**src/rtl/noc_pkg.sv**
```systemverilog
// Shared NoC definitions for the local output-port controller.
//   - flit_type_e : flit type carried in the top two bits of every flit
//   - CS_*        : crossbar select codes driven on cs_sel_o
//   - state_e     : packet-lock state of the output-port FSM
//   - get_flit_type() : decode helper for the two type bits
package noc_pkg;

  localparam int unsigned FLIT_W_DEFAULT = 34;

  typedef enum logic [1:0] {
    BODY   = 2'b00,
    HEAD   = 2'b01,
    TAIL   = 2'b10,
    SINGLE = 2'b11
  } flit_type_e;

  localparam logic [2:0] CS_N    = 3'd0;
  localparam logic [2:0] CS_S    = 3'd1;
  localparam logic [2:0] CS_W    = 3'd2;
  localparam logic [2:0] CS_E    = 3'd3;
  localparam logic [2:0] CS_L    = 3'd4;
  localparam logic [2:0] CS_NONE = 3'd7;

  typedef enum logic {
    IDLE   = 1'b0,
    ACTIVE = 1'b1
  } state_e;

  function automatic flit_type_e get_flit_type(input logic [1:0] i_type_bits);
    return flit_type_e'(i_type_bits);
  endfunction

endpackage

```
**src/rtl/flit_out_reg.sv**
```systemverilog
// One-entry valid/ready output register feeding the local PE.
// Ports:
//   clk, reset  : clock, synchronous active-high reset
//   i_load      : request to capture i_data (honoured only when o_space)
//   i_data      : flit to capture
//   i_ready     : downstream accepts the flit currently held
//   o_valid     : register holds a flit
//   o_data      : held flit, stable while o_valid & !i_ready
//   o_space     : register can take a new flit this cycle
module flit_out_reg #(
  parameter int unsigned FLIT_W = 34
) (
  input  logic              clk,
  input  logic              reset,
  input  logic              i_load,
  input  logic [FLIT_W-1:0] i_data,
  input  logic              i_ready,
  output logic              o_valid,
  output logic [FLIT_W-1:0] o_data,
  output logic              o_space
);

  logic              r_valid;
  logic [FLIT_W-1:0] r_data;
  logic              w_space;

  // Empty, or the held flit leaves this cycle: a new one can enter.
  assign w_space = !r_valid | i_ready;

  always_ff @(posedge clk) begin
    if (reset) begin
      r_valid <= 1'b0;
      r_data  <= '0;
    end else if (i_load && w_space) begin
      r_valid <= 1'b1;
      r_data  <= i_data;
    end else if (i_ready) begin
      r_valid <= 1'b0;
    end
  end

  assign o_valid = r_valid;
  assign o_data  = r_data;
  assign o_space = w_space;

endmodule

```
**src/rtl/l_output_port_ctrl.sv**
```systemverilog
// Local (ejection) output-port controller.
// Takes the one-hot grant of the local round-robin arbiter, locks the
// crossbar path to the winning input (N/S/W/E) for a whole packet, and
// streams its flits through a one-entry output register to the local PE.
// A one-cycle change-order pulse tells the arbiter to rotate when a packet
// completes.
// Ports:
//   clk, reset                      : clock, synchronous active-high reset
//   rrp_l_priority_{n,s,w,e}_i      : arbiter grant (one-hot expected)
//   {n,s,w,e}_flit_valid_i / data_i : input-buffer head flit
//   {n,s,w,e}_flit_pop_o            : dequeue strobe to the input buffers
//   l_flit_valid_o / data_o         : flit to the local PE
//   l_flit_ready_i                  : local PE accepts the flit
//   cs_sel_o                        : crossbar select (0=N 1=S 2=W 3=E 7=none)
//   rr_register_change_order_o      : arbiter rotate pulse
//   busy_o                          : a packet is locked
//   pkt_err_o                       : sticky protocol / watchdog error
// Build option: define L_OUTPUT_PORT_CTRL_WATCHDOG_EN to drop the lock once
// MAX_PKT_FLITS flits have passed without a tail.
module l_output_port_ctrl
  import noc_pkg::*;
#(
  parameter int unsigned FLIT_W        = FLIT_W_DEFAULT,
  parameter int unsigned MAX_PKT_FLITS = 16,
  parameter int unsigned CNT_W         = 5
) (
  input  logic              clk,
  input  logic              reset,
  input  logic              rrp_l_priority_n_i,
  input  logic              rrp_l_priority_s_i,
  input  logic              rrp_l_priority_w_i,
  input  logic              rrp_l_priority_e_i,
  input  logic              n_flit_valid_i,
  input  logic              s_flit_valid_i,
  input  logic              w_flit_valid_i,
  input  logic              e_flit_valid_i,
  input  logic [FLIT_W-1:0] n_flit_data_i,
  input  logic [FLIT_W-1:0] s_flit_data_i,
  input  logic [FLIT_W-1:0] w_flit_data_i,
  input  logic [FLIT_W-1:0] e_flit_data_i,
  output logic              n_flit_pop_o,
  output logic              s_flit_pop_o,
  output logic              w_flit_pop_o,
  output logic              e_flit_pop_o,
  output logic              l_flit_valid_o,
  output logic [FLIT_W-1:0] l_flit_data_o,
  input  logic              l_flit_ready_i,
  output logic [2:0]        cs_sel_o,
  output logic              rr_register_change_order_o,
  output logic              busy_o,
  output logic              pkt_err_o
);

  localparam bit PARAMS_OK = (MAX_PKT_FLITS >= 2) && ((64'd1 << CNT_W) > MAX_PKT_FLITS);

  if (!PARAMS_OK) begin : g_bad_params
    $error("l_output_port_ctrl: need MAX_PKT_FLITS >= 2 and 2**CNT_W > MAX_PKT_FLITS");
  end

`ifdef L_OUTPUT_PORT_CTRL_WATCHDOG_EN
  localparam logic [CNT_W-1:0] CNT_LIMIT = CNT_W'(MAX_PKT_FLITS);
`endif

  state_e            r_state, w_state_d;
  logic [2:0]        r_sel, w_sel_d;
  logic [CNT_W-1:0]  r_cnt, w_cnt_d, w_cnt_inc;
  logic              r_err;

  logic [3:0]        w_gnt;
  logic [2:0]        w_gnt_sel;
  logic              w_gnt_multi;
  logic [2:0]        w_sel;
  logic              w_sel_valid;
  logic [FLIT_W-1:0] w_sel_data;
  flit_type_e        w_type;
  logic              w_space;
  logic              w_pop, w_pop_g;
  logic              w_chg;
  logic              w_err_set;

  // Grant resolution: fixed N > S > W > E if the arbiter ever raises more
  // than one bit; that case is also flagged as an error.
  assign w_gnt = {rrp_l_priority_e_i, rrp_l_priority_w_i, rrp_l_priority_s_i,
                  rrp_l_priority_n_i};

  always_comb begin
    w_gnt_sel = CS_NONE;
    if (w_gnt[0]) begin
      w_gnt_sel = CS_N;
    end else if (w_gnt[1]) begin
      w_gnt_sel = CS_S;
    end else if (w_gnt[2]) begin
      w_gnt_sel = CS_W;
    end else if (w_gnt[3]) begin
      w_gnt_sel = CS_E;
    end
  end

  assign w_gnt_multi = (w_gnt & (w_gnt - 4'd1)) != 4'd0;

  // While locked the latched select wins; grants are not looked at.
  assign w_sel = (r_state == ACTIVE) ? r_sel : w_gnt_sel;

  always_comb begin
    w_sel_valid = 1'b0;
    w_sel_data  = '0;
    case (w_sel)
      CS_N: begin
        w_sel_valid = n_flit_valid_i;
        w_sel_data  = n_flit_data_i;
      end
      CS_S: begin
        w_sel_valid = s_flit_valid_i;
        w_sel_data  = s_flit_data_i;
      end
      CS_W: begin
        w_sel_valid = w_flit_valid_i;
        w_sel_data  = w_flit_data_i;
      end
      CS_E: begin
        w_sel_valid = e_flit_valid_i;
        w_sel_data  = e_flit_data_i;
      end
      default: begin
        w_sel_valid = 1'b0;
        w_sel_data  = '0;
      end
    endcase
  end

  assign w_type = get_flit_type(w_sel_data[FLIT_W-1 -: 2]);

  // Counter saturates instead of wrapping so a runaway packet never aliases
  // back to a small count.
  assign w_cnt_inc = (r_cnt == {CNT_W{1'b1}}) ? r_cnt : r_cnt + CNT_W'(1);

  always_comb begin
    w_state_d = r_state;
    w_sel_d   = r_sel;
    w_cnt_d   = r_cnt;
    w_pop     = 1'b0;
    w_chg     = 1'b0;
    w_err_set = 1'b0;
    unique case (r_state)
      IDLE: begin
        if (w_gnt_multi) begin
          w_err_set = 1'b1;
        end
        // w_sel_valid can only be high when some grant bit is set.
        if (w_sel_valid) begin
          unique case (w_type)
            HEAD: begin
              if (w_space) begin
                w_pop     = 1'b1;
                w_sel_d   = w_gnt_sel;
                w_cnt_d   = CNT_W'(1);
                w_state_d = ACTIVE;
              end
            end
            SINGLE: begin
              if (w_space) begin
                w_pop = 1'b1;
                w_chg = 1'b1;
              end
            end
            default: begin
              // Body or tail without a preceding head: leave it in the buffer.
              w_err_set = 1'b1;
            end
          endcase
        end
      end
      ACTIVE: begin
        if (w_sel_valid && w_space) begin
          w_pop   = 1'b1;
          w_cnt_d = w_cnt_inc;
          if (w_type == TAIL) begin
            w_chg     = 1'b1;
            w_state_d = IDLE;
            w_cnt_d   = '0;
          end else begin
            if (w_type != BODY) begin
              w_err_set = 1'b1;
            end
`ifdef L_OUTPUT_PORT_CTRL_WATCHDOG_EN
            if (w_cnt_inc == CNT_LIMIT) begin
              w_chg     = 1'b1;
              w_err_set = 1'b1;
              w_state_d = IDLE;
              w_cnt_d   = '0;
            end
`endif
          end
        end
      end
      default: begin
        w_state_d = IDLE;
      end
    endcase
  end

  always_ff @(posedge clk) begin
    if (reset) begin
      r_state <= IDLE;
      r_sel   <= CS_NONE;
      r_cnt   <= '0;
      r_err   <= 1'b0;
    end else begin
      r_state <= w_state_d;
      r_sel   <= w_sel_d;
      r_cnt   <= w_cnt_d;
      r_err   <= r_err | w_err_set;
    end
  end

  // No dequeue and no arbiter pulse while reset is held, even mid-packet.
  assign w_pop_g = w_pop & !reset;

  flit_out_reg #(
    .FLIT_W (FLIT_W)
  ) u_flit_out_reg (
    .clk     (clk),
    .reset   (reset),
    .i_load  (w_pop_g),
    .i_data  (w_sel_data),
    .i_ready (l_flit_ready_i),
    .o_valid (l_flit_valid_o),
    .o_data  (l_flit_data_o),
    .o_space (w_space)
  );

  assign n_flit_pop_o = w_pop_g & (w_sel == CS_N);
  assign s_flit_pop_o = w_pop_g & (w_sel == CS_S);
  assign w_flit_pop_o = w_pop_g & (w_sel == CS_W);
  assign e_flit_pop_o = w_pop_g & (w_sel == CS_E);

  assign rr_register_change_order_o = w_chg & !reset;
  assign cs_sel_o                   = (r_state == ACTIVE) ? r_sel : CS_NONE;
  assign busy_o                     = (r_state == ACTIVE);
  assign pkt_err_o                  = r_err;

endmodule

```
**config.mk**
```make
export PLATFORM = ihp-sg13g2
export DESIGN_NAME = l_output_port_ctrl
export DESIGN_NICKNAME = d
export VERILOG_FILES = /design/src/rtl/noc_pkg.sv /design/src/rtl/flit_out_reg.sv /design/src/rtl/l_output_port_ctrl.sv
export SDC_FILE = /design/constraint.sdc
export NUM_CORES = 1
export LEC_CHECK = 0
export ABC_AREA = 1
export BUFFER_PORTS_ARGS = -buffer_cell sg13g2_buf_2
export CORE_ASPECT_RATIO = 0.5
export CORE_MARGIN = 22
export CORE_UTILIZATION = 49
export CTS_BUF_LIST = sg13g2_buf_8
export DETAILED_ROUTE_END_ITERATION = 8
export GPL_ROUTABILITY_DRIVEN = 0
export PLACE_DENSITY = 0.95
export SLEW_MARGIN = 40
export SYNTH_ARGS = -nofsm -noshare
export SYNTH_HDL_FRONTEND = slang
export SYNTH_SLANG_ARGS = --single-unit
```
**constraint.sdc**
```tcl
create_clock -name clk -period 4.4 [get_ports clk]
set_input_delay 0.44 -clock clk [delete_from_list [all_inputs] [get_ports clk]]
set_output_delay 0.44 -clock clk [all_outputs]
set_load 0.005 [all_outputs]
```
==> results.txt <==
The logs give 9400 µm for the wire length the detailed router placed on Metal2 and 0 for the max-fanout violation count. The placed instances occupy a cell area of 0.00681 mm². For the worst setup path, the data arrival time is 1.88 ns. After clock tree synthesis, the clock-pin slew on the worst setup and hold paths is 0.03 ns. Sorting the synthesized cells by how often they occur yields 64 x a22oi_1, 61 x nand2_1, 45 x nor2_1.

During tapcell insertion the tool placed 0 well taps. Based on the critical path, the design can be clocked at up to 430 MHz. Max-slew headroom at the worst pin: 86.6%. The tools report the clock latency on the worst-skew pair as 0.17 ns. The tools report the number of slew-limit violations in the final report as 0. Cell with the most instances after synthesis: a22oi_1. Dividing total power by cell area gives a power density of 199 mW/mm².

For the peak supply drop, the log shows 0.00308 V. The critical path goes through buf_2 > nor2_2 > o21ai_1 > nand4_1 > nand2_1 > nor2_1 > nor2b_1 > buf_1 > nand3_1 > nand2_1 > nor2b_1 > buf_2. The count of synthesis-stage warnings from yosys is 1, and the starting density of the core is 50.4%. The tools report the number of iterations in the first detailed-routing pass as 5. The tools report the cell area after layout as 0.00702 mm². Of the total power, the share spent switching nets is 30.3%. The die is 184 µm wide.

The detailed router's first-iteration violation count is 146, and the share of the clock period used by the worst path after layout is 52.8%. After clock tree synthesis, the setup repair step added 0 buffers. Setup repair after global routing left no endpoint under its margin. In the final layout, the multi-input gates occupy 0.00248 mm². The share of Yosys cell area claimed by the top area cell type came out at 40.9%. For the first-pass GRT wire length, the log shows 23400 µm. For this run, the leading register cell type out of synthesis is dfrbpq_1. The number of buffers and inverters on the critical path was 3. The tree built by TritonCTS fans out to 40 sinks.

Final critical delay including setup and external delays: 2.32 ns. The die covers 0.0209 mm². The flow ran to the end, and the final reports show no timing, DRC or antenna violations. The repair_antennas step left the layout with diodes totalling 0. By startpoint and endpoint, the worst setup path is classified as primary input to output pin. Per report_power, the combinational group accounts for 36.1% of the total.

The H-tree was split into 3 levels. Once placement completed, the tool counted placed cells totaling 601. The maximum number of pins on one net before global-route repair came out at 9. In the routed layout, each cell is associated on average with a via count of 5.67. Detailed routing inserted a total of 3456 vias. Global routing used 9.99% of the available tracks. The run gives 2 as the buffer levels on the longest clock path.

The slowest stage cell on the critical path was o21ai_1. Max-cap violations in this run came to 0. For the initial antenna violation count, the log shows 0.

Summed over all failing endpoints, the final setup total negative slack is 0 ns. Summed over all layers, the global routing overflow is 0. Post-synthesis cell type with the largest combined area: dfrbpq_1. By area the synthesized netlist is led by dfrbpq_1 41%, a22oi_1 14%, nand2_1 9.2%. The worst hold path belongs to the class flip-flop to flip-flop. After synthesis the cells add up to 0.00479 mm². After floorplanning, the core was sized to cover 0.00950 mm². Detailed routing placed a total of 5340 µm of wire on Metal3. The delay contributed by the slowest stage of the critical path was 0.28 ns.

Broken down by cell family, the worst path's largest delay share belongs to simple AND/OR/NAND/NOR gates. After legalization and detailed placement, the total HPWL measured 13700 µm. The clock network burns 17.3% of the power. The Metal4 wire length is 1140 µm. The number of input and output port buffers inserted is 191. The post-route antenna net violation count came out at 0. Synthesis inferred 40 register bits.

The floorplan has 18 rows. Setup violations remaining at the end of the flow were counted as 0. From synthesis to final layout, the design area changed by 46.5%. The tools report the kind of start point of the critical path as a primary input.

For the worst setup path, the data required time is 3.96 ns. For the register share of total power, the log shows 46.6%. For the fill cell instance count of the final layout, the log shows 475. The run gives 0.000423 W as the power spent charging and discharging nets. Cell internal power was estimated by the tool at 0.000971 W.

The core occupancy in the finished layout came out at 73.9%. The height of the die is 114 µm, and the largest clock skew in the final design is 0.00190 ns. The worst setup path is captured at an output pin. The transition time at the pin with the least slew margin was 0.335 ns; the maximum fanout encountered on the critical timing path was 7. The net count of the finished layout is 759.

After detailed routing, no signal wire sits above Metal4. The leakage power came out at 200 nW. Clock tree synthesis inserted a total of 9 buffers. Overall routed net length: 15900 µm. The post-synthesis cell count was 363.

The total area of sequential cells was 0.00196 mm². The detailed-route wire length per cell works out to 26.0 µm. The top-level I/O count is 192, and the per-instance average area after synthesis is 13.2 µm². After clock tree synthesis, the flow added hold-fix buffers numbering 0.

The fraction of final layout cells with drive strength greater than 1 is 34.4%, and the hold violation count in the final report is 0. The tools report the post-CTS resize count as 0. TritonCTS built the clock tree.

The run gives 3393 as the number of global-route vias before repair. The clock tree root driver cell was buf_8. The share of the Yosys chip area taken by registers is 40.9%. The number of library cell types mapped by synthesis was 21; the final non-filler cell total was 610.

The number of DRC violations after detailed routing is 0.
## power by group through the flow
stage / logic [W] / clock network, W / registers [W]
after floorplan: 0.000302 / 0 / 0.000650
after global placement: 0.000487 / 0 / 0.000652
after detailed placement: 0.000498 / 0 / 0.000654
after CTS: 0.000501 / 0.000245 / 0.000650
after global routing: 0.000563 / 0.000260 / 0.000657
final: 0.000503 / 0.000241 / 0.000650
## metal layers
layer | GRT usage, % | up-vias
Metal3 | 12.5 | 154
Metal2 | 29.6 | 1531
Metal5 | 0 | -
Metal1 | - | 1771
Metal4 | 0.496 | 0
## worst paths after layout
kind                                               start                          to  slack [ns]  depth (start not counted)
worst max-delay path                  rrp_l_priority_s_i  rr_register_change_order_o        2.08                         12
worst min-delay path            u_flit_out_reg.o_data[2]    u_flit_out_reg.o_data[2]        0.28                          2
worst max register to register                    busy_o   u_flit_out_reg.o_data[22]        2.29                         14
worst min register to register  u_flit_out_reg.o_data[2]    u_flit_out_reg.o_data[2]        0.28                          2
## cell families (layout without fill, tap and decap cells)
family / count (synthesis) / count (layout) / share of synthesized area, %
AOI/OAI and AO/OA: 110 / 110 / 23.3
buffers and inverters: 43 / 251 / 7.27
and+or+nand+nor: 169 / 169 / 28.4
other: 1 / 40 / 0.152
DFF: 40 / 40 / 40.9
## state kept, by name, indices dropped and copies added (netlist names)
signal	flops
u_flit_out_reg.o_valid	1
u_flit_out_reg.o_data	34
pkt_err_o	1
busy_o	1
r_sel	3
## layout make-up
class	instances	share of cell area [%]
Multi-Input combinational cell	279	35.3
Timing Repair Buffer	226	28.3
Sequential cell	40	27.9
Tie cell	40	4.14
Clock buffer	9	3.02
Inverter	16	1.34
## stage by stage
stage	worst slack (ns)	hold slack, ns	total power, W
6_report	2.08	0.283	0.00139
5_1_grt	1.94	0.298	0.00148
4_1_cts	2.10	0.286	0.00140
3_5_place_dp	2.11	0.278	0.00115
3_3_place_gp	2.22	0.273	0.00114
2_1_floorplan	2.55	0.272	0.000953
## cell usage in the layout, fill, tap and decap left out, drive strengths merged
cell | Yosys | final
nor2b | 5 | 5
inv | 16 | 16
nand3 | 10 | 10
buf | 27 | 235
nand4 | 4 | 4
a21oi | 41 | 41
o21ai | 4 | 4
dfrbpq | 40 | 40
a22oi | 64 | 64
tiehi | 1 | 40
a21o | 1 | 1
nor2 | 48 | 48
nand2 | 64 | 64
nor3 | 33 | 33
nand2b | 5 | 5
## worst min-delay path: cells and delay by family (launching register included)
| family | cells | cell delay, ns |
|---|---|---|
| AO/OA/AOI/OAI | 1 | 0.04 |
| flip-flops | 1 | 0.17 |
| AND/OR/NAND/NOR | 1 | 0.03 |
No activity file was read; power rests on OpenSTA's default activity.
